This run uses the IHP SG13G2 PDK with a modified .lib file. The gates' delay, capacitance and power values were changed, so the results differ from those of the original IHP SG13G2. The other PDK files (.lef, .gds, wire RC) are unchanged.

### src/rtl/raptor64_operand_stage_if.sv
// Operand-stage bundle: decode side, register-file ports, X/M/W forwarding
// inputs and the registered execute-side outputs.
interface raptor64_operand_stage_if #(
  parameter int WID = 64,
  parameter int IRW = 42
);
  logic [IRW-1:0] dIR;
  logic           d_valid;
  logic           d_stall;
  logic [4:0]     rfa_sel;
  logic [4:0]     rfb_sel;
  logic [WID-1:0] rfoa;
  logic [WID-1:0] rfob;
  logic [4:0]     x_tgt;
  logic [4:0]     m_tgt;
  logic [4:0]     w_tgt;
  logic [WID-1:0] x_res;
  logic [WID-1:0] m_res;
  logic [WID-1:0] w_res;
  logic           x_wr;
  logic           m_wr;
  logic           w_wr;
  logic           x_is_load;
  logic           x_stall;
  logic           flush;
  logic [IRW-1:0] xIR;
  logic [WID-1:0] a;
  logic [WID-1:0] b;
  logic [WID-1:0] imm;
  logic           x_valid;

  // slave: the operand stage itself; master: the surrounding pipeline
  modport slave (
    input  dIR, d_valid, rfoa, rfob, x_tgt, m_tgt, w_tgt, x_res, m_res, w_res,
           x_wr, m_wr, w_wr, x_is_load, x_stall, flush,
    output d_stall, rfa_sel, rfb_sel, xIR, a, b, imm, x_valid
  );

  modport master (
    output dIR, d_valid, rfoa, rfob, x_tgt, m_tgt, w_tgt, x_res, m_res, w_res,
           x_wr, m_wr, w_wr, x_is_load, x_stall, flush,
    input  d_stall, rfa_sel, rfb_sel, xIR, a, b, imm, x_valid
  );
endinterface

### src/rtl/raptor64_operand_stage.sv
// Register-read / operand stage: forwarding muxes, IMM-prefix immediate
// assembly, load-use hazard detection and the execute-stage input registers.
module raptor64_operand_stage #(
  parameter int             WID    = 64,
  parameter int             IRW    = 42,
  parameter logic [IRW-1:0] NOP_IR = '0,
  parameter logic [6:0]     IMM_OP = 7'h70
) (
  input logic clk_i,
  input logic rst_i,
  raptor64_operand_stage_if.slave bus
);
  localparam int PW = WID - 25;

  logic [6:0]     opcode;
  logic           is_imm;
  logic           haz;
  logic [WID-1:0] imm_next;

  logic [IRW-1:0] xir_reg;
  logic [WID-1:0] a_reg;
  logic [WID-1:0] b_reg;
  logic [WID-1:0] imm_reg;
  logic           x_valid_reg;
  logic [PW-1:0]  pfx_reg;
  logic           pfx_valid_reg;

  assign opcode = bus.dIR[41:35];
  assign is_imm = (opcode == IMM_OP);

  // Port 0 reads Ra, port 1 reads Rb; X results from a load are not ready yet.
  for (genvar gi = 0; gi < 2; gi++) begin : g_port
    logic [4:0]     sel;
    logic [WID-1:0] rf_data;
    logic [WID-1:0] val;
    logic           hit_x;

    assign sel     = (gi == 0) ? bus.dIR[34:30] : bus.dIR[29:25];
    assign rf_data = (gi == 0) ? bus.rfoa : bus.rfob;
    assign hit_x   = (bus.x_tgt == sel);

    always_comb begin
      val = rf_data;
      if (sel == 5'd0)
        val = '0;
      else if (bus.x_wr && hit_x && !bus.x_is_load)
        val = bus.x_res;
      else if (bus.m_wr && bus.m_tgt == sel)
        val = bus.m_res;
      else if (bus.w_wr && bus.w_tgt == sel)
        val = bus.w_res;
    end
  end

  assign haz = bus.d_valid && bus.x_wr && bus.x_is_load && (bus.x_tgt != 5'd0) &&
               (g_port[0].hit_x || g_port[1].hit_x);

  assign imm_next = pfx_valid_reg ? {pfx_reg, bus.dIR[24:0]}
                                  : {{PW{bus.dIR[24]}}, bus.dIR[24:0]};

  assign bus.d_stall = rst_i && (bus.x_stall || haz);
  assign bus.rfa_sel = bus.dIR[34:30];
  assign bus.rfb_sel = bus.dIR[29:25];
  assign bus.xIR     = xir_reg;
  assign bus.a       = a_reg;
  assign bus.b       = b_reg;
  assign bus.imm     = imm_reg;
  assign bus.x_valid = x_valid_reg;

  always_ff @(posedge clk_i or negedge rst_i) begin
    if (!rst_i) begin
      xir_reg       <= NOP_IR;
      a_reg         <= '0;
      b_reg         <= '0;
      imm_reg       <= '0;
      x_valid_reg   <= 1'b0;
      pfx_reg       <= '0;
      pfx_valid_reg <= 1'b0;
    end else if (bus.flush) begin
      xir_reg       <= NOP_IR;
      x_valid_reg   <= 1'b0;
      pfx_valid_reg <= 1'b0;
    end else if (bus.x_stall) begin
      xir_reg       <= xir_reg;
      x_valid_reg   <= x_valid_reg;
    end else if (haz) begin
      xir_reg       <= NOP_IR;
      x_valid_reg   <= 1'b0;
    end else if (bus.d_valid && is_imm) begin
      // Prefix overlaps the low opcode bits; the last prefix seen wins.
      xir_reg       <= NOP_IR;
      x_valid_reg   <= 1'b0;
      pfx_reg       <= bus.dIR[PW-1:0];
      pfx_valid_reg <= 1'b1;
    end else if (bus.d_valid) begin
      xir_reg       <= bus.dIR;
      a_reg         <= g_port[0].val;
      b_reg         <= g_port[1].val;
      imm_reg       <= imm_next;
      x_valid_reg   <= 1'b1;
      pfx_valid_reg <= 1'b0;
    end else begin
      xir_reg       <= NOP_IR;
      x_valid_reg   <= 1'b0;
    end
  end
endmodule

### src/flat_wrapper.sv
// flat-port wrapper written by rule: the top's interface ports become plain ports
module raptor64_operand_stage_flat 
#(
  parameter int             WID    = 64,
  parameter int             IRW    = 42,
  parameter logic [IRW-1:0] NOP_IR = '0,
  parameter logic [6:0]     IMM_OP = 7'h70
)
  (clk_i, rst_i, bus_dIR, bus_d_valid, bus_rfoa, bus_rfob, bus_x_tgt, bus_m_tgt, bus_w_tgt, bus_x_res, bus_m_res, bus_w_res, bus_x_wr, bus_m_wr, bus_w_wr, bus_x_is_load, bus_x_stall, bus_flush, bus_d_stall, bus_rfa_sel, bus_rfb_sel, bus_xIR, bus_a, bus_b, bus_imm, bus_x_valid);
  raptor64_operand_stage_if #(.WID(WID), .IRW(IRW)) bus_i ();
  input logic clk_i;
  input logic rst_i;
  input wire logic [$bits(bus_i.dIR)-1:0] bus_dIR;
  input wire logic [$bits(bus_i.d_valid)-1:0] bus_d_valid;
  input wire logic [$bits(bus_i.rfoa)-1:0] bus_rfoa;
  input wire logic [$bits(bus_i.rfob)-1:0] bus_rfob;
  input wire logic [$bits(bus_i.x_tgt)-1:0] bus_x_tgt;
  input wire logic [$bits(bus_i.m_tgt)-1:0] bus_m_tgt;
  input wire logic [$bits(bus_i.w_tgt)-1:0] bus_w_tgt;
  input wire logic [$bits(bus_i.x_res)-1:0] bus_x_res;
  input wire logic [$bits(bus_i.m_res)-1:0] bus_m_res;
  input wire logic [$bits(bus_i.w_res)-1:0] bus_w_res;
  input wire logic [$bits(bus_i.x_wr)-1:0] bus_x_wr;
  input wire logic [$bits(bus_i.m_wr)-1:0] bus_m_wr;
  input wire logic [$bits(bus_i.w_wr)-1:0] bus_w_wr;
  input wire logic [$bits(bus_i.x_is_load)-1:0] bus_x_is_load;
  input wire logic [$bits(bus_i.x_stall)-1:0] bus_x_stall;
  input wire logic [$bits(bus_i.flush)-1:0] bus_flush;
  output wire logic [$bits(bus_i.d_stall)-1:0] bus_d_stall;
  output wire logic [$bits(bus_i.rfa_sel)-1:0] bus_rfa_sel;
  output wire logic [$bits(bus_i.rfb_sel)-1:0] bus_rfb_sel;
  output wire logic [$bits(bus_i.xIR)-1:0] bus_xIR;
  output wire logic [$bits(bus_i.a)-1:0] bus_a;
  output wire logic [$bits(bus_i.b)-1:0] bus_b;
  output wire logic [$bits(bus_i.imm)-1:0] bus_imm;
  output wire logic [$bits(bus_i.x_valid)-1:0] bus_x_valid;
  assign bus_i.dIR = bus_dIR;
  assign bus_i.d_valid = bus_d_valid;
  assign bus_i.rfoa = bus_rfoa;
  assign bus_i.rfob = bus_rfob;
  assign bus_i.x_tgt = bus_x_tgt;
  assign bus_i.m_tgt = bus_m_tgt;
  assign bus_i.w_tgt = bus_w_tgt;
  assign bus_i.x_res = bus_x_res;
  assign bus_i.m_res = bus_m_res;
  assign bus_i.w_res = bus_w_res;
  assign bus_i.x_wr = bus_x_wr;
  assign bus_i.m_wr = bus_m_wr;
  assign bus_i.w_wr = bus_w_wr;
  assign bus_i.x_is_load = bus_x_is_load;
  assign bus_i.x_stall = bus_x_stall;
  assign bus_i.flush = bus_flush;
  assign bus_d_stall = bus_i.d_stall;
  assign bus_rfa_sel = bus_i.rfa_sel;
  assign bus_rfb_sel = bus_i.rfb_sel;
  assign bus_xIR = bus_i.xIR;
  assign bus_a = bus_i.a;
  assign bus_b = bus_i.b;
  assign bus_imm = bus_i.imm;
  assign bus_x_valid = bus_i.x_valid;
  raptor64_operand_stage #(.WID(WID), .IRW(IRW), .NOP_IR(NOP_IR), .IMM_OP(IMM_OP)) u_core (.clk_i(clk_i), .rst_i(rst_i), .bus(bus_i));
endmodule
### config.mk
export PLATFORM = ihp-sg13g2
export DESIGN_NAME = raptor64_operand_stage_flat
export DESIGN_NICKNAME = d
export VERILOG_FILES = /design/src/rtl/raptor64_operand_stage_if.sv /design/src/rtl/raptor64_operand_stage.sv /design/src/flat_wrapper.sv
export SDC_FILE = /design/constraint.sdc
export NUM_CORES = 1
export LEC_CHECK = 0
export BUFFER_PORTS_ARGS = -buffer_cell sg13g2_buf_2
export CORE_MARGIN = 20
export CORE_UTILIZATION = 28
export CTS_CLUSTER_DIAMETER = 60
export DETAILED_ROUTE_END_ITERATION = 8
export LIB_FILES = /design/modified/sg13g2_stdcell_typ_1p20V_25C.lib
export PLACE_DENSITY = 0.46
export SYNTH_ARGS = -nofsm -noshare
export SYNTH_HDL_FRONTEND = slang
export SYNTH_SLANG_ARGS = --single-unit
### constraint.sdc
create_clock -name clk_i -period 2.9 [get_ports clk_i]
set_clock_uncertainty 0.15 [all_clocks]
set_input_delay 0.58 -clock clk_i [delete_from_list [all_inputs] [get_ports clk_i]]
set_output_delay 0.58 -clock clk_i [all_outputs]
set_load 0.05 [all_outputs]
### ihp-sg13g2_excerpts/config.mk
# Excerpt of ihp-sg13g2/config.mk
# The design's config.mk overrides what is set with ?=.
export DONT_USE_CELLS += \
sg13g2_lgcp_1 \
sg13g2_sighold \
sg13g2_slgcp_1 \
sg13g2_dfrbp_2
export IO_PLACER_V ?= Metal2
export IO_PLACER_H ?= Metal3
export MIN_ROUTING_LAYER    ?= Metal2
export MAX_ROUTING_LAYER    ?= Metal5
### ihp-sg13g2_excerpts/tech.lef
# Excerpt of ihp-sg13g2/lef/sg13g2_tech.lef
LAYER Metal2
  TYPE ROUTING ;
  DIRECTION VERTICAL ;
  PITCH 0.48 ;
  WIDTH 0.20 ;
END Metal2
LAYER Metal3
  TYPE ROUTING ;
  DIRECTION HORIZONTAL ;
  PITCH 0.42 ;
  WIDTH 0.20 ;
END Metal3
LAYER Metal4
  TYPE ROUTING ;
  DIRECTION VERTICAL ;
  PITCH 0.48 ;
  WIDTH 0.20 ;
END Metal4
LAYER Metal5
  TYPE ROUTING ;
  DIRECTION HORIZONTAL ;
  PITCH 0.42 ;
  WIDTH 0.20 ;
END Metal5
# Excerpt of ihp-sg13g2/lef/sg13g2_stdcell.lef
SITE CoreSite
  CLASS CORE ;
  SIZE 0.48 BY 3.78 ;
END CoreSite
### ihp-sg13g2_excerpts/setRC.tcl
# Excerpt of ihp-sg13g2/setRC.tcl
# Resistance in kohm and capacitance in pF, per um of wire. Final timing uses extracted values instead.
set_layer_rc -layer Metal2 -resistance 2.53519E-03 -capacitance 1.69121E-04
set_layer_rc -layer Metal3 -resistance 1.54329E-03 -capacitance 1.82832E-04
set_layer_rc -layer Metal4 -resistance 6.31424E-04 -capacitance 1.66454E-04
set_layer_rc -layer Metal5 -resistance 6.84051E-04 -capacitance 8.57431E-05
set_wire_rc -signal -resistance 2.07259E-03 -capacitance 1.73072E-04
set_wire_rc -clock -resistance 2.48603E-03 -capacitance 1.44812E-04
### ihp-sg13g2_excerpts/modified/cells.lib
/* modified .lib: these are not the original PDK's values */
/* Excerpt of the modified library that the flow read. Cells: for some kinds of gate, the type with
   the most instances after synthesis of run 1. Some cells of the worst setup path after synthesis
   of run 1 are included. Delay tables are given for some arcs of that path, cut to the rows and
   columns near its slews and loads. Of an arc's conditions, only those that set its delay on the
   path are kept. The other tables are samples, cut to their first index points. Other cells,
   attributes and tables are omitted. */
/* /design/modified/sg13g2_stdcell_typ_1p20V_25C.lib (modified) */
library (sg13g2_stdcell_typ_1p20V_25C) {
  delay_model : table_lookup;
  capacitive_load_unit (1,pf);
  leakage_power_unit : "1pW";
  time_unit : "1ns";
  voltage_unit : "1V";
  input_threshold_pct_fall : 50;
  input_threshold_pct_rise : 50;
  nom_voltage : 1.2;
  output_threshold_pct_fall : 50;
  output_threshold_pct_rise : 50;
  slew_lower_threshold_pct_fall : 20;
  slew_lower_threshold_pct_rise : 20;
  slew_upper_threshold_pct_fall : 80;
  slew_upper_threshold_pct_rise : 80;
  power_lut_template (POWER_7x7ds1) {
    variable_1 : input_transition_time;
    variable_2 : total_output_net_capacitance;
  }
  lu_table_template (TIMING_DELAY_7x7ds1) {
    variable_1 : input_net_transition;
    variable_2 : total_output_net_capacitance;
  }
  power_lut_template (passive_POWER_7x1ds1) {
    variable_1 : input_transition_time;
  }
  cell (sg13g2_a21oi_1) {
    area : 9.072;
    cell_leakage_power : 124.78;
    pin (Y) {
      direction : "output";
      function : "!((A1*A2)+B1)";
    }
    pin (A1) {
      direction : "input";
      capacitance : 0.00355643;
    }
    pin (A2) {
      direction : "input";
      capacitance : 0.0035984;
    }
    pin (B1) {
      direction : "input";
      capacitance : 0.00339638;
    }
  }
  cell (sg13g2_a22oi_1) {
    area : 10.8486;
    pin (Y) {
      direction : "output";
      function : "!((A1*A2)+(B1*B2))";
      timing () {
        related_pin : "A1";
        timing_sense : negative_unate;
        timing_type : combinational;
        when : "(A2 * B1)";
        cell_fall (TIMING_DELAY_7x7ds1) {
          index_1 ("0.174, 0.3294, 0.6408");
          index_2 ("0.001, 0.0234");
          values ( \
            "0.163029, 0.370311", \
            "0.211527, 0.471201", \
            "0.279284, 0.622537" \
          );
        }
      }
    }
    pin (A1) {
      direction : "input";
      capacitance : 0.00366226;
    }
    pin (A2) {
      direction : "input";
      capacitance : 0.00365291;
    }
    pin (B1) {
      direction : "input";
      capacitance : 0.00358469;
    }
    pin (B2) {
      direction : "input";
      capacitance : 0.00355816;
    }
  }
  cell (sg13g2_and2_1) {
    area : 9.072;
    cell_leakage_power : 187.15;
    pin (X) {
      direction : "output";
      function : "(A*B)";
      timing () {
        related_pin : "B";
        timing_sense : positive_unate;
        timing_type : combinational;
        cell_rise (TIMING_DELAY_7x7ds1) {
          index_1 ("0.0966, 0.174");
          index_2 ("0.039, 0.0648, 0.108");
          values ( \
            "0.339795, 0.452994, 0.642268", \
            "0.375081, 0.488487, 0.677485" \
          );
        }
      }
    }
    pin (A) {
      direction : "input";
      capacitance : 0.00236458;
    }
    pin (B) {
      direction : "input";
      capacitance : 0.00235859;
    }
  }
  cell (sg13g2_buf_1) {
    area : 7.2576;
    cell_leakage_power : 92.6663;
    pin (X) {
      direction : "output";
      function : "A";
    }
    pin (A) {
      direction : "input";
      capacitance : 0.0028066;
    }
  }
  cell (sg13g2_buf_8) {
    area : 23.5872;
    pin (X) {
      direction : "output";
      function : "A";
      timing () {
        related_pin : "A";
        timing_sense : positive_unate;
        timing_type : combinational;
        cell_fall (TIMING_DELAY_7x7ds1) {
          index_1 ("0.0186, 0.0966, 0.174");
          index_2 ("0.001, 0.1872, 0.312");
          values ( \
            "0.0693449, 0.141442, 0.180732", \
            "0.110218, 0.183646, 0.223002", \
            "0.137431, 0.213239, 0.252612" \
          );
        }
      }
    }
    pin (A) {
      direction : "input";
      capacitance : 0.0106216;
    }
  }
  cell (sg13g2_dfrbpq_1) {
    area : 48.9888;
    cell_leakage_power : 842.351;
    pin (Q) {
      direction : "output";
      function : "IQ";
      timing () {
        related_pin : "CLK";
        timing_sense : non_unate;
        timing_type : rising_edge;
        cell_rise (TIMING_DELAY_7x7ds1) {
          index_1 ("0.0186, 0.0966");
          index_2 ("0.001, 0.0234");
          values ( \
            "0.282925, 0.401016", \
            "0.350928, 0.470061" \
          );
        }
      }
    }
    pin (CLK) {
      direction : "input";
      capacitance : 0.00318513;
      internal_power () {
        rise_power (passive_POWER_7x1ds1) {
          index_1 ("0.0186, 0.0966");
          values ( \
            "0.0111573, 0.0107671" \
          );
        }
      }
    }
    pin (D) {
      direction : "input";
      capacitance : 0.00163256;
    }
    pin (RESET_B) {
      direction : "input";
      capacitance : 0.00584966;
    }
    ff (IQ,IQN) {
      clear : "RESET_B'";
      clocked_on : "CLK";
      next_state : "D";
    }
  }
  cell (sg13g2_inv_1) {
    area : 5.4432;
    cell_leakage_power : 73.0837;
    pin (Y) {
      direction : "output";
      function : "!(A)";
      timing () {
        related_pin : "A";
        timing_sense : negative_unate;
        timing_type : combinational;
        cell_rise (TIMING_DELAY_7x7ds1) {
          index_1 ("0.0186, 0.0966");
          index_2 ("0.001, 0.0234, 0.039");
          values ( \
            "0.0347543, 0.143476, 0.216552", \
            "0.0673184, 0.215271, 0.291258" \
          );
        }
      }
    }
    pin (A) {
      direction : "input";
      capacitance : 0.0030395;
    }
  }
  cell (sg13g2_mux2_1) {
    area : 18.144;
    cell_leakage_power : 374.435;
    pin (X) {
      direction : "output";
      function : "(!S*A0)+(S*A1)";
      timing () {
        related_pin : "A0";
        timing_sense : positive_unate;
        timing_type : combinational;
        cell_rise (TIMING_DELAY_7x7ds1) {
          index_1 ("0.0186, 0.0966, 0.174");
          index_2 ("0.001, 0.0234");
          values ( \
            "0.0917597, 0.173782", \
            "0.133007, 0.215416", \
            "0.161076, 0.244522" \
          );
        }
      }
      internal_power () {
        related_pin : "S";
        rise_power (POWER_7x7ds1) {
          index_1 ("0.0186, 0.0966");
          index_2 ("0.001, 0.0234");
          values ( \
            "0.00626297, 0.00652559", \
            "0.00619995, 0.00644924" \
          );
        }
      }
    }
    pin (A0) {
      direction : "input";
      capacitance : 0.00269713;
    }
    pin (A1) {
      direction : "input";
      capacitance : 0.00279807;
    }
    pin (S) {
      direction : "input";
      capacitance : 0.0048988;
    }
  }
  cell (sg13g2_nand3_1) {
    area : 9.072;
    cell_leakage_power : 73.2352;
    pin (Y) {
      direction : "output";
      function : "!(A*B*C)";
      timing () {
        related_pin : "A";
        timing_sense : negative_unate;
        timing_type : combinational;
        cell_rise (TIMING_DELAY_7x7ds1) {
          index_1 ("0.0186, 0.0966, 0.174");
          index_2 ("0.001, 0.0234");
          values ( \
            "0.0284366, 0.0992198", \
            "0.0547166, 0.146928", \
            "0.0677572, 0.184841" \
          );
        }
      }
    }
    pin (A) {
      direction : "input";
      capacitance : 0.00308135;
    }
    pin (B) {
      direction : "input";
      capacitance : 0.00322015;
    }
    pin (C) {
      direction : "input";
      capacitance : 0.00318771;
    }
  }
  cell (sg13g2_nor3_2) {
    area : 16.3296;
    pin (Y) {
      direction : "output";
      function : "!(A+B+C)";
      timing () {
        related_pin : "A";
        timing_sense : negative_unate;
        timing_type : combinational;
        cell_rise (TIMING_DELAY_7x7ds1) {
          index_1 ("0.0186, 0.0966");
          index_2 ("0.001, 0.0468");
          values ( \
            "0.131262, 0.516084", \
            "0.178394, 0.567517" \
          );
        }
      }
    }
    pin (A) {
      direction : "input";
      capacitance : 0.00650845;
    }
    pin (B) {
      direction : "input";
      capacitance : 0.00649953;
    }
    pin (C) {
      direction : "input";
      capacitance : 0.00629619;
    }
  }
  cell (sg13g2_nor4_1) {
    area : 10.8864;
    cell_leakage_power : 81.8047;
    pin (Y) {
      direction : "output";
      function : "!(A+B+C+D)";
    }
    pin (A) {
      direction : "input";
      capacitance : 0.00337503;
    }
    pin (B) {
      direction : "input";
      capacitance : 0.00339339;
    }
    pin (C) {
      direction : "input";
      capacitance : 0.00335873;
    }
    pin (D) {
      direction : "input";
      capacitance : 0.00320083;
    }
  }
  cell (sg13g2_o21ai_1) {
    area : 9.072;
    cell_leakage_power : 107.644;
    pin (Y) {
      direction : "output";
      function : "!((A1+A2)*B1)";
      timing () {
        related_pin : "A1";
        timing_sense : negative_unate;
        timing_type : combinational;
        cell_rise (TIMING_DELAY_7x7ds1) {
          index_1 ("0.0966, 0.174, 0.3294");
          index_2 ("0.001, 0.0234, 0.039");
          values ( \
            "0.107744, 0.289316, 0.410949", \
            "0.128689, 0.320654, 0.442733", \
            "0.158403, 0.378009, 0.505213" \
          );
        }
      }
      internal_power () {
        related_pin : "B1";
        rise_power (POWER_7x7ds1) {
          index_1 ("0.0186, 0.0966, 0.174");
          index_2 ("0.001, 0.0234, 0.039");
          values ( \
            "0.00170888, 0.00222709, 0.0022194", \
            "0.00155412, 0.00198893, 0.00202825", \
            "0.00170374, 0.00184296, 0.00198055" \
          );
        }
      }
    }
    pin (A1) {
      direction : "input";
      capacitance : 0.00374242;
    }
    pin (A2) {
      direction : "input";
      capacitance : 0.00370807;
    }
    pin (B1) {
      direction : "input";
      capacitance : 0.00356269;
    }
  }
  cell (sg13g2_or3_1) {
    area : 12.7008;
    cell_leakage_power : 137.773;
    pin (X) {
      direction : "output";
      function : "(A+B+C)";
      timing () {
        related_pin : "A";
        timing_sense : positive_unate;
        timing_type : combinational;
        cell_rise (TIMING_DELAY_7x7ds1) {
          index_1 ("0.0186, 0.0966");
          index_2 ("0.001, 0.0234");
          values ( \
            "0.0735943, 0.150705", \
            "0.120204, 0.197764" \
          );
        }
      }
    }
    pin (A) {
      direction : "input";
      capacitance : 0.00313902;
    }
    pin (B) {
      direction : "input";
      capacitance : 0.00305843;
    }
    pin (C) {
      direction : "input";
      capacitance : 0.00290773;
    }
  }
  cell (sg13g2_xor2_1) {
    area : 14.5152;
    cell_leakage_power : 277.226;
    pin (X) {
      direction : "output";
      function : "(A^B)";
      timing () {
        related_pin : "B";
        timing_sense : positive_unate;
        timing_type : combinational;
        when : "!A";
        cell_fall (TIMING_DELAY_7x7ds1) {
          index_1 ("0.0186, 0.0966, 0.174");
          index_2 ("0.001, 0.0234");
          values ( \
            "0.0931092, 0.163157", \
            "0.129005, 0.200714", \
            "0.153448, 0.226962" \
          );
        }
      }
    }
    pin (A) {
      direction : "input";
      capacitance : 0.00471112;
    }
    pin (B) {
      direction : "input";
      capacitance : 0.0042112;
    }
  }
}
(results with the modified .lib)
Word level (Yosys, flattened, before mapping) --
Cells that the tools add are included.
Word-level totals: word-level logic and storage cells 68, flip-flop bits (word level) 275, output and inout bits 246, input port bits 386
Cells by class: muxes and demuxes 24, bitwise logic cells 4, equality and inequality tests 9, reduce and logical (&&, ||, !) cells 24
Operators by type and width (count):
- two-way mux 64 bit | 9
- two-way mux 42 bit | 5
- equality test 5 bit | 6
- logical AND 1 bit | 14
- logical NOT 5 bit | 2
- two-way mux 1 bit | 10
- equality test 7 bit (second input constant) | 1
- AND reduction 5 bit | 1
- nonzero test 5 bit | 1
- inverter 1 bit | 4
- AND reduction 4 bit | 1
- AND reduction 3 bit | 1
- nonzero test 3 bit | 1
- logical OR 1 bit | 2
- != test 2 x 1 -> 1 bit (second input constant) | 1
- != test 2 bit (second input constant) | 1
- logical NOT 1 bit | 1

Longest topological paths before layout --
Gate-level depths: netlist of run 1.
depth after elaboration 7, mapped depth 11, depth with buffers taken out 6

Least setup slack after synthesis of run 1 --
No wires, ideal clock.
path kind input to output, from in bus_dIR[33], to out bus_d_stall, setup slack 330 ps, stages 6, buffers on the path 1, data required time 2170 ps, data arrival time 1840 ps, path through buf_8 -> xor2_1 -> nor3_2 -> a22oi_1 -> o21ai_1 -> and2_1
On the way: word-level cells in the longest chain between the ends 5
RTL lines:
- from (decl) | RTL line flat_wrapper.sv:13 | input wire logic [$bits(bus_i.dIR)-1:0] bus_dIR;
- equality test 5 bit | RTL line raptor64_operand_stage.sv:40 | assign hit_x = (bus.x_tgt == sel);
- logical OR 1 bit | RTL line raptor64_operand_stage.sv:56 | (g_port[0].hit_x || g_port[1].hit_x);
- logical AND 1 bit | RTL line raptor64_operand_stage.sv:55 | assign haz = bus.d_valid && bus.x_wr && bus.x_is_load && (bus.x_tgt != 5'd0) &&
- logical OR 1 bit | RTL line raptor64_operand_stage.sv:61 | assign bus.d_stall = rst_i && (bus.x_stall || haz);
- logical AND 1 bit | RTL line raptor64_operand_stage.sv:61
- to (decl) | RTL line flat_wrapper.sv:29 | output wire logic [$bits(bus_i.d_stall)-1:0] bus_d_stall;
Every way passes these cells.

Final worst setup path of run 1 --
from in bus_dIR[32], to out bus_d_stall
Same word-level chain as after synthesis.

Use of the excerpt's cells after synthesis of run 1 --
Cells by type:
- o21ai_1 | count 504, total area 4572.3 um2
- dfrbpq_1 | count 275, total area 13471.9 um2
- nand3_1 | count 192, total area 1741.8 um2
- mux2_1 | count 188, total area 3411.1 um2
- buf_1 | count 100, total area 725.8 um2
- or3_1 | count 66, total area 838.3 um2
- inv_1 | count 42, total area 228.6 um2
- a21oi_1 | count 39, total area 353.8 um2
- buf_8 | count 31, total area 731.2 um2
- xor2_1 | count 18, total area 261.3 um2
- and2_1 | count 15, total area 136.1 um2
- nor4_1 | count 7, total area 76.2 um2
- nor3_2 | count 2, total area 32.7 um2
- a22oi_1 | count 2, total area 21.7 um2
- types not in the excerpt (17) | count 272, total area 2792.4 um2
- all cells | count 1753, total area 29395.0 um2

Slew, load and delay along the worst setup path after synthesis of run 1 --
No wires, ideal clock.
Launch: path kind input to output, input arrival 0.5800 ns
Arc by arc:
- buf_8 | arc A->X, transitions fall->fall, slew at the input 0.0000 ns, fanout 6, load capacitance 0.0214 pF, arc delay 0.0675 ns
- xor2_1 | arc B->X, transitions fall->fall, slew at the input 0.0253 ns, fanout 1, load capacitance 0.0066 pF, arc delay 0.1137 ns
- nor3_2 | arc A->Y, transitions fall->rise, slew at the input 0.0685 ns, fanout 3, load capacitance 0.0104 pF, arc delay 0.2410 ns
- a22oi_1 | arc A1->Y, transitions rise->fall, slew at the input 0.2015 ns, fanout 2, load capacitance 0.0073 pF, arc delay 0.2323 ns
- o21ai_1 | arc A1->Y, transitions fall->rise, slew at the input 0.1659 ns, fanout 3, load capacitance 0.0088 pF, arc delay 0.1926 ns
- and2_1 | arc B->X, transitions rise->rise, slew at the input 0.1516 ns, fanout 1, load capacitance 0.0500 pF, arc delay 0.4132 ns
End of the path: data arrival time 1.8402 ns, data required time 2.1700 ns, setup slack 0.3298 ns

(results with the modified .lib)
==> out/metrics.json, run 1 <==
{
  "sta": {
    "setup_repair_after_global_routing_missed_its_margin": "no",
    "hold_violations": 0,
    "worst_case_setup_margin_in_the_final_layout_ns": 0.0876,
    "pins_over_their_fanout_limit": 0,
    "hold_slack_ns": 0.332,
    "slew_viol_final": 0,
    "maxSlewHeadroom_pct": 80.6,
    "tightest_pin_transition_ns": 0.487,
    "fin_crit_ns": 2.81,
    "max_freq_ghz": 0.356,
    "post-route-period-util_pct": 97.0,
    "report.final.setup_viol": 0
  },
  "placement": {
    "detailed_place_hpwl_mm": 94.6,
    "post-place-cells": 2559,
    "port_buffers": 631,
    "pre_cts_ws_ns": -0.0714,
    "globalplace.congestion": 0.635
  },
  "clock_network": {
    "cts_buffers": 53,
    "clock_latency_ns": 0.34,
    "cts_setup_buffers": 0,
    "cts-root-to-sink-buffers": 3,
    "tritoncts_num_sinks": 275,
    "clk_pin_slew_ns": 0.03,
    "tritoncts_clock_tree": "built",
    "postCtsResizedCells": 0,
    "cts_hold_repair.buffers": 0,
    "cts.root.buffer_cell": "buf_16",
    "cts_htree_levels": 3
  },
  "power_and_ir_drop": {
    "largest_vdd_supply_drop_v": 0.00610,
    "static-leakage-power_nw": 6290,
    "power_density_mw_per_mm2": 312
  },
  "flow_run": {
    "max-cap-violations": 0
  },
  "global_route": {
    "vias_in_the_first_global_route": 17400,
    "initial_antenna_violation_count": 0,
    "grt_usage_pct": 10.6,
    "overflow": 0,
    "grt_max_degree": 9,
    "first_pass_grt_wire_length_mm": 154
  },
  "routing": {
    "top_signal_layer_used": "Metal5",
    "metal4_wirelength_mm": 3.34,
    "via_count": 16700,
    "router_iterations_before_antenna_repair": 5,
    "wl_metal3_mm": 48.8,
    "wirelength_metal2_mm": 59.0,
    "post-route-drc-count": 0,
    "avgViaCountPerCell": 6.31,
    "drt-initial-drc-count": 1000,
    "wl_per_cell_um": 42.1,
    "routed_wl_mm": 111,
    "detail-route-antenna-nets": 0
  },
  "yosys": {
    "mappedNetlistArea_mm2": 0.0294,
    "post_synthesis_average_cell_area_um2": 16.8,
    "synth.yosys.seq_area_share_pct": 45.8,
    "synth.distinct_cells": 31,
    "dominantRegCellSynth": "dfrbpq_1",
    "netlist_instances": 1753,
    "synthesis.yosys.warnings": 1,
    "ys_seq_elements": 275,
    "synthesis.nets": 2139
  },
  "finish": {
    "design.final.nets": 3000,
    "antenna_cells": 0,
    "fill_cells": 6685,
    "post_layout_nonfiller_instances": 2640,
    "synthToLayoutAreaGrowth_pct": 35.3,
    "layout_cell_share_with_drive_strength_beyond_1_pct": 32.4
  },
  "die": {
    "dieArea_mm2": 0.133,
    "initial_core_util_pct": 28.3,
    "tap_cells": 0,
    "top_level_ports": 632,
    "die_width_um": 364,
    "floorplan.die.height_um": 364,
    "rows": 85,
    "total_core_area_mm2": 0.104
  },
  "critical_path": {
    "timing.setup.critical_path_class": "input port to output port",
    "crit_path_start_kind": "input port",
    "critPathArrivalTime_ns": 2.08,
    "cp.required_ns": 2.17,
    "worstPathMaxFanout": 6,
    "timing.critical_path.to_type": "output port"
  },
  "run_status": {
    "status": "finished clean"
  },
  "worst_hold_path": {
    "worst_hold_path_type": "register to register"
  }
}
## power by group
part	internal [W]	switching (W)
combinational	0.000576	0.00167
sequential	0.00582	0.000287
clock	0.00248	0.00159
## metal layers
layer / vias up / track usage [%]
Metal5: - / 0
Metal4: 16 / 0.310
Metal3: 399 / 16.9
Metal2: 8021 / 26.0
Metal1: 8221 / -
## final cells by class
class	instances	area [um^2]	share of cell area (%)
inverter	42	229	0.575
multi-input combinational	1240	13600	34.1
timing repair buffer	1002	9390	23.6
clock inverter	8	68.9	0.173
sequential	275	13500	33.9
clock buffer	73	3040	7.63
## cell usage in the layout (no fill, tap or decap), drive strengths merged
master,Yosys,final
a21o,5,5
a21oi,39,39
a22oi,2,2
and2,15,15
and3,1,1
and4,1,1
buf,196,1075
dfrbpq,275,275
inv,42,50
mux2,188,188
nand2,42,42
nand2b,2,2
nand3,192,192
nand3b,64,64
nand4,4,4
nor2,7,7
nor2b,2,2
nor3,2,2
nor4,8,8
o21ai,504,504
or2,66,66
or3,66,66
xnor2,12,12
xor2,18,18
## critical path: stages
cell	delay, ns
buf_2	0.12
xor2_1	0.14
nor3_2	0.21
a22oi_1	0.26
o21ai_1	0.33
and2_1	0.26
buf_2	0.17
## synth_stat cells (6+ instances only)
master    count  area share (%)
nor4_1        7            0.26
mux2_1      188              12
nand2_1      42             1.0
buf_1       100             2.5
o21ai_1     504              16
xor2_1       18            0.89
nand3b_1     64             2.8
or3_1        66             2.9
dfrbpq_1    275              46
nor2_1        6            0.15
inv_1        42            0.78
or2_1        65             2.0
a21oi_1      39             1.2
buf_8        31             2.5
xnor2_1      12            0.59
buf_2        59             1.8
and2_1       15            0.46
nand3_1     192             5.9
## kinds of logic after synthesis
| group | Yosys count | synth area share [%] |
|---|---|---|
| compound gates | 550 | 17.0 |
| mux | 188 | 11.6 |
| simple gates | 472 | 16.1 |
| xor+xnor | 30 | 1.48 |
| buf+inv | 238 | 7.96 |
| flops | 275 | 45.8 |
## per-stage QoR
step	util, %	area [um^2]	setup TNS (ns)	power (W)
2_1_floorplan	-	29400	0	0.00738
3_3_place_gp	35.3	36700	0	0.00840
3_5_place_dp	35.3	36700	-0.944	0.00841
4_1_cts	38.3	39800	0	0.0125
5_1_grt	38.3	39800	0	0.0128
6_report	38.3	39800	0	0.0124
## worst paths after layout
| kind | from | end | slack [ns] | cells after the start |
|---|---|---|---|---|
| worst max-delay path | bus_dIR[32] | bus_d_stall | 0.09 | 7 |
| worst min-delay path | u_core.bus.xIR[14] | u_core.bus.xIR[14] | 0.33 | 2 |
| worst max register to register | u_core.pfx_valid_reg | u_core.bus.imm[25] | 0.95 | 5 |
| worst min register to register | u_core.bus.xIR[14] | u_core.bus.xIR[14] | 0.33 | 2 |
| max in group asynchronous | rst_i | u_core.bus.xIR[21] | 1.17 | 4 |
| min in group asynchronous | rst_i | u_core.bus.xIR[2] | 0.67 | 2 |
Note: power is estimated with default switching activity, not from simulation.
==> run 2, diff against run 1 <==
Settings changed: CORE_UTILIZATION 28 to 52, PLACE_DENSITY 0.46 to 0.8.
(results with the modified .lib)
==> out/metrics.json, run 2 (synthesis gave the netlist of run 1 again) <==
{
  "run_status": {
    "status": "finished clean"
  },
  "finish": {
    "layout_cell_share_with_drive_strength_beyond_1": {"value": 30.6, "unit": "%", "change": "-1.8 points"},
    "design.final.nets": {"value": 2979, "change": "-0.70%"},
    "multiInputGateArea": {"value": 0.0136, "unit": "mm^2", "change": "unchanged"},
    "layout_commonest_cell": "buf_2",
    "antenna_cells": {"value": 0, "change": "unchanged"},
    "fill_cells": {"value": 2590, "change": "-61%"},
    "most-common-layout-cells": "buf_2, o21ai_1, dfrbpq_1",
    "area_of_all_sequential_standard_cells": {"value": 0.0135, "unit": "mm^2", "change": "unchanged"},
    "synthToLayoutAreaGrowth_pct": 30.8
  },
  "routing": {
    "wl_metal3": {"value": 41.6, "unit": "mm", "change": "-15%"},
    "post-route-drc-count": {"value": 0, "change": "unchanged"},
    "wirelength_metal2": {"value": 48.3, "unit": "mm", "change": "-18%"},
    "drt-initial-drc-count": {"value": 1622, "change": "+62%"},
    "via_count": {"value": 17600, "change": "+5.5%"},
    "avgViaCountPerCell": {"value": 6.75, "change": "+7.0%"},
    "top_signal_layer_used": "Metal5",
    "detail-route-antenna-nets": {"value": 0, "change": "unchanged"},
    "wl_per_cell": {"value": 37.7, "unit": "um", "change": "-10%"},
    "metal4_wirelength": {"value": 8.13, "unit": "mm", "change": "+140%"},
    "router_iterations_before_antenna_repair": {"value": 7, "change": "+2"},
    "routed_wl": {"value": 98.2, "unit": "mm", "change": "-12%"}
  },
  "die": {
    "dieArea": {"value": 0.0772, "unit": "mm^2", "change": "-42%"},
    "rows": {"value": 62, "change": "-27%"},
    "floorplan.die.height": {"value": 278, "unit": "um", "change": "-24%"},
    "die_width": {"value": 278, "unit": "um", "change": "-24%"},
    "tap_cells": {"value": 0, "change": "unchanged"},
    "initial_core_util": {"value": 52.8, "unit": "%", "change": "+25 points"},
    "total_core_area": {"value": 0.0557, "unit": "mm^2", "change": "-46%"},
    "top_level_ports": {"value": 632, "change": "unchanged"}
  },
  "sta": {
    "max_freq": {"value": 0.364, "unit": "GHz", "change": "+2.5%"},
    "slew_viol_final": {"value": 0, "change": "unchanged"},
    "post-route-period-util": {"value": 94.6, "unit": "%", "change": "-2.4 points"},
    "tightest_pin_transition": {"value": 0.522, "unit": "ns", "change": "+0.0356 ns"},
    "hold_slack": {"value": 0.323, "unit": "ns", "change": "-0.00883 ns"},
    "hold_violations": {"value": 0, "change": "unchanged"},
    "report.final.setup_viol": {"value": 0, "change": "unchanged"},
    "maxSlewHeadroom": {"value": 79.2, "unit": "%", "change": "-1.4 points"},
    "fin_crit": {"value": 2.74, "unit": "ns", "change": "-0.0686 ns"},
    "setup_tns": {"value": 0, "unit": "ns", "change": "unchanged"},
    "setup_repair_after_global_routing_missed_its_margin": "no",
    "pins_over_their_fanout_limit": {"value": 0, "change": "unchanged"}
  },
  "clock_network": {
    "cts_htree_levels": {"value": 3, "change": "unchanged"},
    "clock_latency": {"value": 0.37, "unit": "ns", "change": "+0.03 ns"},
    "cts.root.buffer_cell": "buf_8",
    "tritoncts_clock_tree": "built",
    "cts-root-to-sink-buffers": {"value": 3, "change": "unchanged"},
    "cts_hold_repair.buffers": {"value": 0, "change": "unchanged"},
    "cts_buffers": {"value": 46, "change": "-13%"},
    "clk_pin_slew": {"value": 0.03, "unit": "ns", "change": "about the same"},
    "postCtsResizedCells": {"value": 0, "change": "unchanged"},
    "tritoncts_num_sinks": {"value": 275, "change": "unchanged"},
    "cts_setup_buffers": {"value": 0, "change": "unchanged"}
  },
  "critical_path": {
    "critPathTopFamily": "simple AND/OR/NAND/NOR gates",
    "worst-r2r-cell-count": {"value": 5, "change": "unchanged"},
    "worstPathMaxFanout": {"value": 6, "change": "unchanged"},
    "cp.required": {"value": 2.17, "unit": "ns", "change": "about the same"},
    "rr_endpoint": "u_core.bus.imm[48]",
    "slowest_stage": "o21ai_1",
    "crit_path_frequent_cell": "buf_2",
    "critPathArrivalTime": {"value": 2.01, "unit": "ns", "change": "-0.07 ns"},
    "worst_setup_slack_for_register_to_register_paths": {"value": 0.70, "unit": "ns", "change": "-0.25 ns"},
    "cp_buf_inv_count": {"value": 2, "change": "unchanged"},
    "timing.critical_path.to_type": "output port",
    "crit_path_start_kind": "input port",
    "worstPathCellList": "buf_2, xor2_1, nor3_2, a22oi_1, o21ai_1, and2_1, buf_2",
    "crit-reg2reg-launch": "u_core.pfx_valid_reg",
    "timing.setup.critical_path_class": "input port to output port",
    "critical-path-max-stage-delay": {"value": 0.27, "unit": "ns", "change": "-0.06 ns"}
  },
  "flow_run": {
    "max-cap-violations": {"value": 0, "change": "unchanged"}
  },
  "worst_hold_path": {
    "worst_hold_path_type": "input port to register",
    "min-delay-start": "bus_dIR[2]",
    "min_delay_path_depth": {"value": 3, "change": "+1"},
    "worst_hold_path.endpoint": "u_core.bus.xIR[2]"
  },
  "global_route": {
    "first_pass_grt_wire_length": {"value": 140, "unit": "mm", "change": "-9.1%"},
    "grt_max_degree": {"value": 9, "change": "unchanged"},
    "vias_in_the_first_global_route": {"value": 17000, "change": "-2.3%"},
    "overflow": {"value": 0, "change": "unchanged"},
    "initial_antenna_violation_count": {"value": 0, "change": "unchanged"},
    "grt_usage": {"value": 16.0, "unit": "%", "change": "+5.4 points"}
  },
  "power_and_ir_drop": {
    "static-leakage-power": {"value": 1890, "unit": "nW", "change": "-70%"},
    "power_density": {"value": 297, "unit": "mW/mm^2", "change": "-4.9%"},
    "largest_vdd_supply_drop": {"value": 0.00828, "unit": "V", "change": "+36%"}
  },
  "placement": {
    "globalplace.congestion": {"value": 0.641, "change": "+0.95%"},
    "detailed_place_hpwl": {"value": 82.2, "unit": "mm", "change": "-13%"},
    "port_buffers": {"value": 631, "change": "unchanged"}
  }
}
-- run 2: cell count changes in the layout (fill, tap and decap cells not counted) --
cell    delta
buf_2     -17
buf_8     -14
buf_16    -21
inv_4      -3
buf_4      +1
inv_2      -5
buf_1     +22
-- run 2: area by class of cell --
| cell class | count | area share (%) |
|---|---|---|
| Timing Repair Buffer | 988 | 23.3 |
| Multi-Input combinational cell | 1240 | 35.3 |
| Clock buffer | 58 | 5.73 |
| Sequential cell | 275 | 35.0 |
| Inverter | 42 | 0.595 |
-- run 2: worst reg2reg max path: stages (launching register included) --
cell and delay (ns):
dfrbpq_1 0.48, nor2_1 0.47, buf_2 0.28, buf_1 0.24
a21oi_1 0.17, o21ai_1 0.16
-- run 2: worst max-delay path by stage --
stage                start              end  slack [ns]  depth (start not counted)
2_1_floorplan  bus_dIR[33]      bus_d_stall        0.33                          6
3_3_place_gp   bus_dIR[32]  u_core.bus.a[3]       -0.14                          9
3_5_place_dp   bus_dIR[30]  u_core.bus.a[3]       -0.18                          9
4_1_cts        bus_dIR[25]      bus_d_stall        0.17                          7
5_1_grt        bus_dIR[30]  u_core.bus.a[3]        0.07                          9
6_report       bus_dIR[25]      bus_d_stall        0.16                          7
-- run 2: routing by layer --
metal / GRT usage (%) / up-vias
Metal4: 1.56 / 24
Metal2: 40.4 / 8431
Metal5: 0 / -
Metal1: - / 8151
Metal3: 23.8 / 962
-- run 2: per-stage QoR --
stage	utilization, %	cells	setup slack, ns	cell area (um^2)	power [W]
2_1_floorplan	-	1753	0.330	29400	0.00738
3_3_place_gp	65.1	2545	-0.139	36200	0.00827
3_5_place_dp	65.1	2545	-0.176	36200	0.00832
4_1_cts	69.1	2603	0.173	38500	0.0114
5_1_grt	69.1	2603	0.0650	38500	0.0117
6_report	69.1	2603	0.156	38500	0.0114
-- run 2: power breakdown --
group	switching (W)	internal, W	total (W)
registers	0.000249	0.00582	0.00607
clock network	0.00134	0.00177	0.00311
logic	0.00167	0.000564	0.00224
total	0.00326	0.00815	0.0114
==> run 3, diff against run 2 <==
Settings changed: ABC_AREA from default to 1, CORE_UTILIZATION 52 to 53, PLACE_DENSITY 0.8 to 0.78.
(results with the modified .lib)
==> out/metrics.json, run 3 <==
{
  "yosys": {
    "dominantRegCellSynth": "dfrbpq_1",
    "netlist_instances": {"value": 2789, "change": "+59%"},
    "mappedNetlistArea": {"value": 0.0367, "unit": "mm^2", "change": "+25%"},
    "top_cells_by_area_in_the_synthesized_netlist": "dfrbpq_1, o21ai_1, nand2_1, nand2_2, inv_1",
    "synthesis.nets": {"value": 3175, "change": "+48%"},
    "ys_seq_elements": {"value": 275, "change": "unchanged"},
    "synth.yosys.seq_area_share": {"value": 36.7, "unit": "%", "change": "-9.1 points"},
    "synth_area_leader_cell": "dfrbpq_1",
    "synth_top_cell_area_share": {"value": 36.7, "unit": "%", "change": "-9.1 points"},
    "post_synthesis_average_cell_area": {"value": 13.2, "unit": "um^2", "change": "-22%"},
    "post_synth_most_frequent_cells": "inv_1, nand2_1, o21ai_1, nand3_1, nand2_2",
    "synth.distinct_cells": {"value": 24, "change": "-23%"},
    "synthesis.yosys.warnings": {"value": 1, "change": "unchanged"},
    "yosysMostFrequentCell": "inv_1"
  },
  "global_route": {
    "grt_usage": {"value": 15.0, "unit": "%", "change": "-0.94 points"},
    "grt_max_degree": {"value": 9, "change": "unchanged"},
    "overflow": {"value": 0, "change": "unchanged"},
    "initial_antenna_violation_count": {"value": 0, "change": "unchanged"},
    "first_pass_grt_wire_length": {"value": 160, "unit": "mm", "change": "+14%"},
    "vias_in_the_first_global_route": {"value": 21400, "change": "+26%"}
  },
  "sta": {
    "maxSlewHeadroom": {"value": 83.3, "unit": "%", "change": "+4.2 points"},
    "setup_repair_after_global_routing_missed_its_margin": "no",
    "hold_violations": {"value": 0, "change": "unchanged"},
    "tightest_pin_transition": {"value": 0.418, "unit": "ns", "change": "-0.105 ns"},
    "slew_viol_final": {"value": 0, "change": "unchanged"},
    "post-route-period-util": {"value": 87.1, "unit": "%", "change": "-7.6 points"},
    "pins_over_their_fanout_limit": {"value": 0, "change": "unchanged"},
    "report.final.setup_viol": {"value": 0, "change": "unchanged"},
    "max_freq": {"value": 0.396, "unit": "GHz", "change": "+8.7%"},
    "setup_tns": {"value": 0, "unit": "ns", "change": "unchanged"},
    "fin_crit": {"value": 2.52, "unit": "ns", "change": "-0.219 ns"}
  },
  "clock_network": {
    "clock_latency": {"value": 0.40, "unit": "ns", "change": "+0.03 ns"},
    "cts_setup_buffers": {"value": 0, "change": "unchanged"},
    "cts_buffers": {"value": 50, "change": "+8.7%"},
    "cts_hold_repair.buffers": {"value": 0, "change": "unchanged"},
    "cts.root.buffer_cell": "buf_8",
    "cts_htree_levels": {"value": 3, "change": "unchanged"},
    "tritoncts_num_sinks": {"value": 275, "change": "unchanged"},
    "clk_pin_slew": {"value": 0.03, "unit": "ns", "change": "about the same"},
    "tritoncts_clock_tree": "built",
    "cts-root-to-sink-buffers": {"value": 3, "change": "unchanged"},
    "postCtsResizedCells": {"value": 0, "change": "unchanged"}
  },
  "finish": {
    "most-common-layout-cells": "buf_2, inv_1, nand2_1",
    "design.final.nets": {"value": 4057, "change": "+36%"},
    "antenna_cells": {"value": 0, "change": "unchanged"},
    "layout_commonest_cell": "buf_2",
    "synthToLayoutAreaGrowth_pct": 21.1,
    "layout_cell_share_with_drive_strength_beyond_1": {"value": 31.5, "unit": "%", "change": "+0.88 points"},
    "post_layout_nonfiller_instances": {"value": 3692, "change": "+42%"}
  },
  "die": {
    "top_level_ports": {"value": 632, "change": "unchanged"},
    "rows": {"value": 68, "change": "+9.7%"},
    "initial_core_util": {"value": 54.3, "unit": "%", "change": "+1.6 points"},
    "die_width": {"value": 303, "unit": "um", "change": "+9.1%"},
    "tap_cells": {"value": 0, "change": "unchanged"},
    "floorplan.die.height": {"value": 303, "unit": "um", "change": "+9.1%"},
    "total_core_area": {"value": 0.0675, "unit": "mm^2", "change": "+21%"},
    "dieArea": {"value": 0.0919, "unit": "mm^2", "change": "+19%"}
  },
  "placement": {
    "detailed_place_hpwl": {"value": 92.9, "unit": "mm", "change": "+13%"},
    "port_buffers": {"value": 631, "change": "unchanged"},
    "post-place-cells": {"value": 3619, "change": "+42%"},
    "globalplace.congestion": {"value": 0.663, "change": "+3.6%"}
  },
  "power_and_ir_drop": {
    "power_density": {"value": 274, "unit": "mW/mm^2", "change": "-7.6%"},
    "power.total": {"value": 0.0122, "unit": "W", "change": "+6.8%"},
    "largest_vdd_supply_drop": {"value": 0.00880, "unit": "V", "change": "+6.2%"},
    "static-leakage-power": {"value": 2380, "unit": "nW", "change": "+26%"}
  },
  "critical_path": {
    "timing.setup.critical_path_class": "input port to output port",
    "rr_endpoint": "u_core.bus.imm[53]",
    "worstPathMaxFanout": {"value": 6, "change": "unchanged"},
    "worst-r2r-cell-count": {"value": 8, "change": "+3"},
    "timing.critical_path.to_type": "output port",
    "cp.required": {"value": 2.17, "unit": "ns", "change": "about the same"},
    "crit_path_start_kind": "input port",
    "worst_setup_slack_for_register_to_register_paths": {"value": 0.79, "unit": "ns", "change": "+0.09 ns"},
    "critPathArrivalTime": {"value": 1.79, "unit": "ns", "change": "-0.22 ns"},
    "crit-reg2reg-launch": "u_core.pfx_valid_reg"
  },
  "routing": {
    "routed_wl": {"value": 109, "unit": "mm", "change": "+11%"},
    "avgViaCountPerCell": {"value": 5.86, "change": "-13%"},
    "router_iterations_before_antenna_repair": {"value": 5, "change": "-2"},
    "wirelength_metal2": {"value": 49.8, "unit": "mm", "change": "+3.0%"},
    "post-route-drc-count": {"value": 0, "change": "unchanged"},
    "metal4_wirelength": {"value": 7.67, "unit": "mm", "change": "-5.7%"},
    "wl_per_cell": {"value": 29.6, "unit": "um", "change": "-21%"},
    "drt-initial-drc-count": {"value": 1720, "change": "+6.0%"},
    "via_count": {"value": 21600, "change": "+23%"},
    "top_signal_layer_used": "Metal5",
    "wl_metal3": {"value": 51.5, "unit": "mm", "change": "+24%"},
    "detail-route-antenna-nets": {"value": 0, "change": "unchanged"}
  },
  "worst_hold_path": {
    "min_delay_path_depth": {"value": 3, "change": "unchanged"},
    "worst_hold_path.endpoint": "u_core.bus.xIR[36]",
    "min-delay-start": "bus_dIR[36]",
    "worst_hold_path_type": "input port to register"
  },
  "flow_run": {
    "max-cap-violations": {"value": 0, "change": "unchanged"}
  },
  "run_status": {
    "status": "finished clean"
  }
}
## run 3: worst max-delay path by stage
| stage | from | endpoint | slack [ns] | cells past startpoint |
|---|---|---|---|---|
| finish | bus_dIR[28] | bus_d_stall | 0.38 | 11 |
| global route | bus_dIR[28] | bus_d_stall | 0.29 | 11 |
| CTS | bus_dIR[29] | bus_d_stall | 0.41 | 12 |
| detailed placement | bus_d_valid | u_core.bus.b[23] | 0.12 | 12 |
| global placement | bus_dIR[31] | u_core.bus.a[41] | 0.17 | 13 |
| floorplan | bus_dIR[31] | bus_d_stall | 0.68 | 10 |
## run 3: cell type report
class                           instances  area [um^2]
Clock buffer                           71         2730
Clock inverter                          2         18.1
Fill cell                            3482        23100
Inverter                              592         3290
Multi-Input combinational cell       1703        15400
Sequential cell                       275        13500
Timing Repair Buffer                 1049         9550
## run 3: per-stage QoR
step / hold slack [ns] / utilization (%) / area, um^2 / worst slack (ns)
finish: 0.307 / 65.8 / 44400 / 0.375
global route: 0.274 / 65.8 / 44400 / 0.292
global placement: 0.318 / 61.7 / 41600 / 0.173
floorplan: 0.298 / - / 36700 / 0.683
CTS: 0.261 / 65.8 / 44400 / 0.410
detailed placement: 0.325 / 61.8 / 41700 / 0.124
## run 3: layer usage
metal	vias up	track usage, %
Metal1	10600	-
Metal2	9892	34.2
Metal3	1070	25.6
Metal4	47	1.05
Metal5	-	0.103
## run 3: logic make-up after synthesis
group	after synthesis	share of synthesized area (%)
flops	275	36.7
compound gates	439	10.9
xor+xnor	21	0.831
simple gates	1243	30.2
buf+inv	811	21.4
## run 3: power by group
part	switching, W	total, W	internal [W]
Sequential	0.000270	0.00608	0.00581
Clock	0.00149	0.00369	0.00220
Combinational	0.00182	0.00242	0.000598
Total	0.00358	0.0122	0.00861
## run 3: critical path, stage by stage
cell,delay [ns]
buf_2,0.13
xnor2_1,0.14
nand3_1,0.15
inv_2,0.10
nand2_1,0.09
nand2_2,0.05
nand2b_2,0.11
nand2_2,0.07
nand2_1,0.08
inv_1,0.11
buf_2,0.19
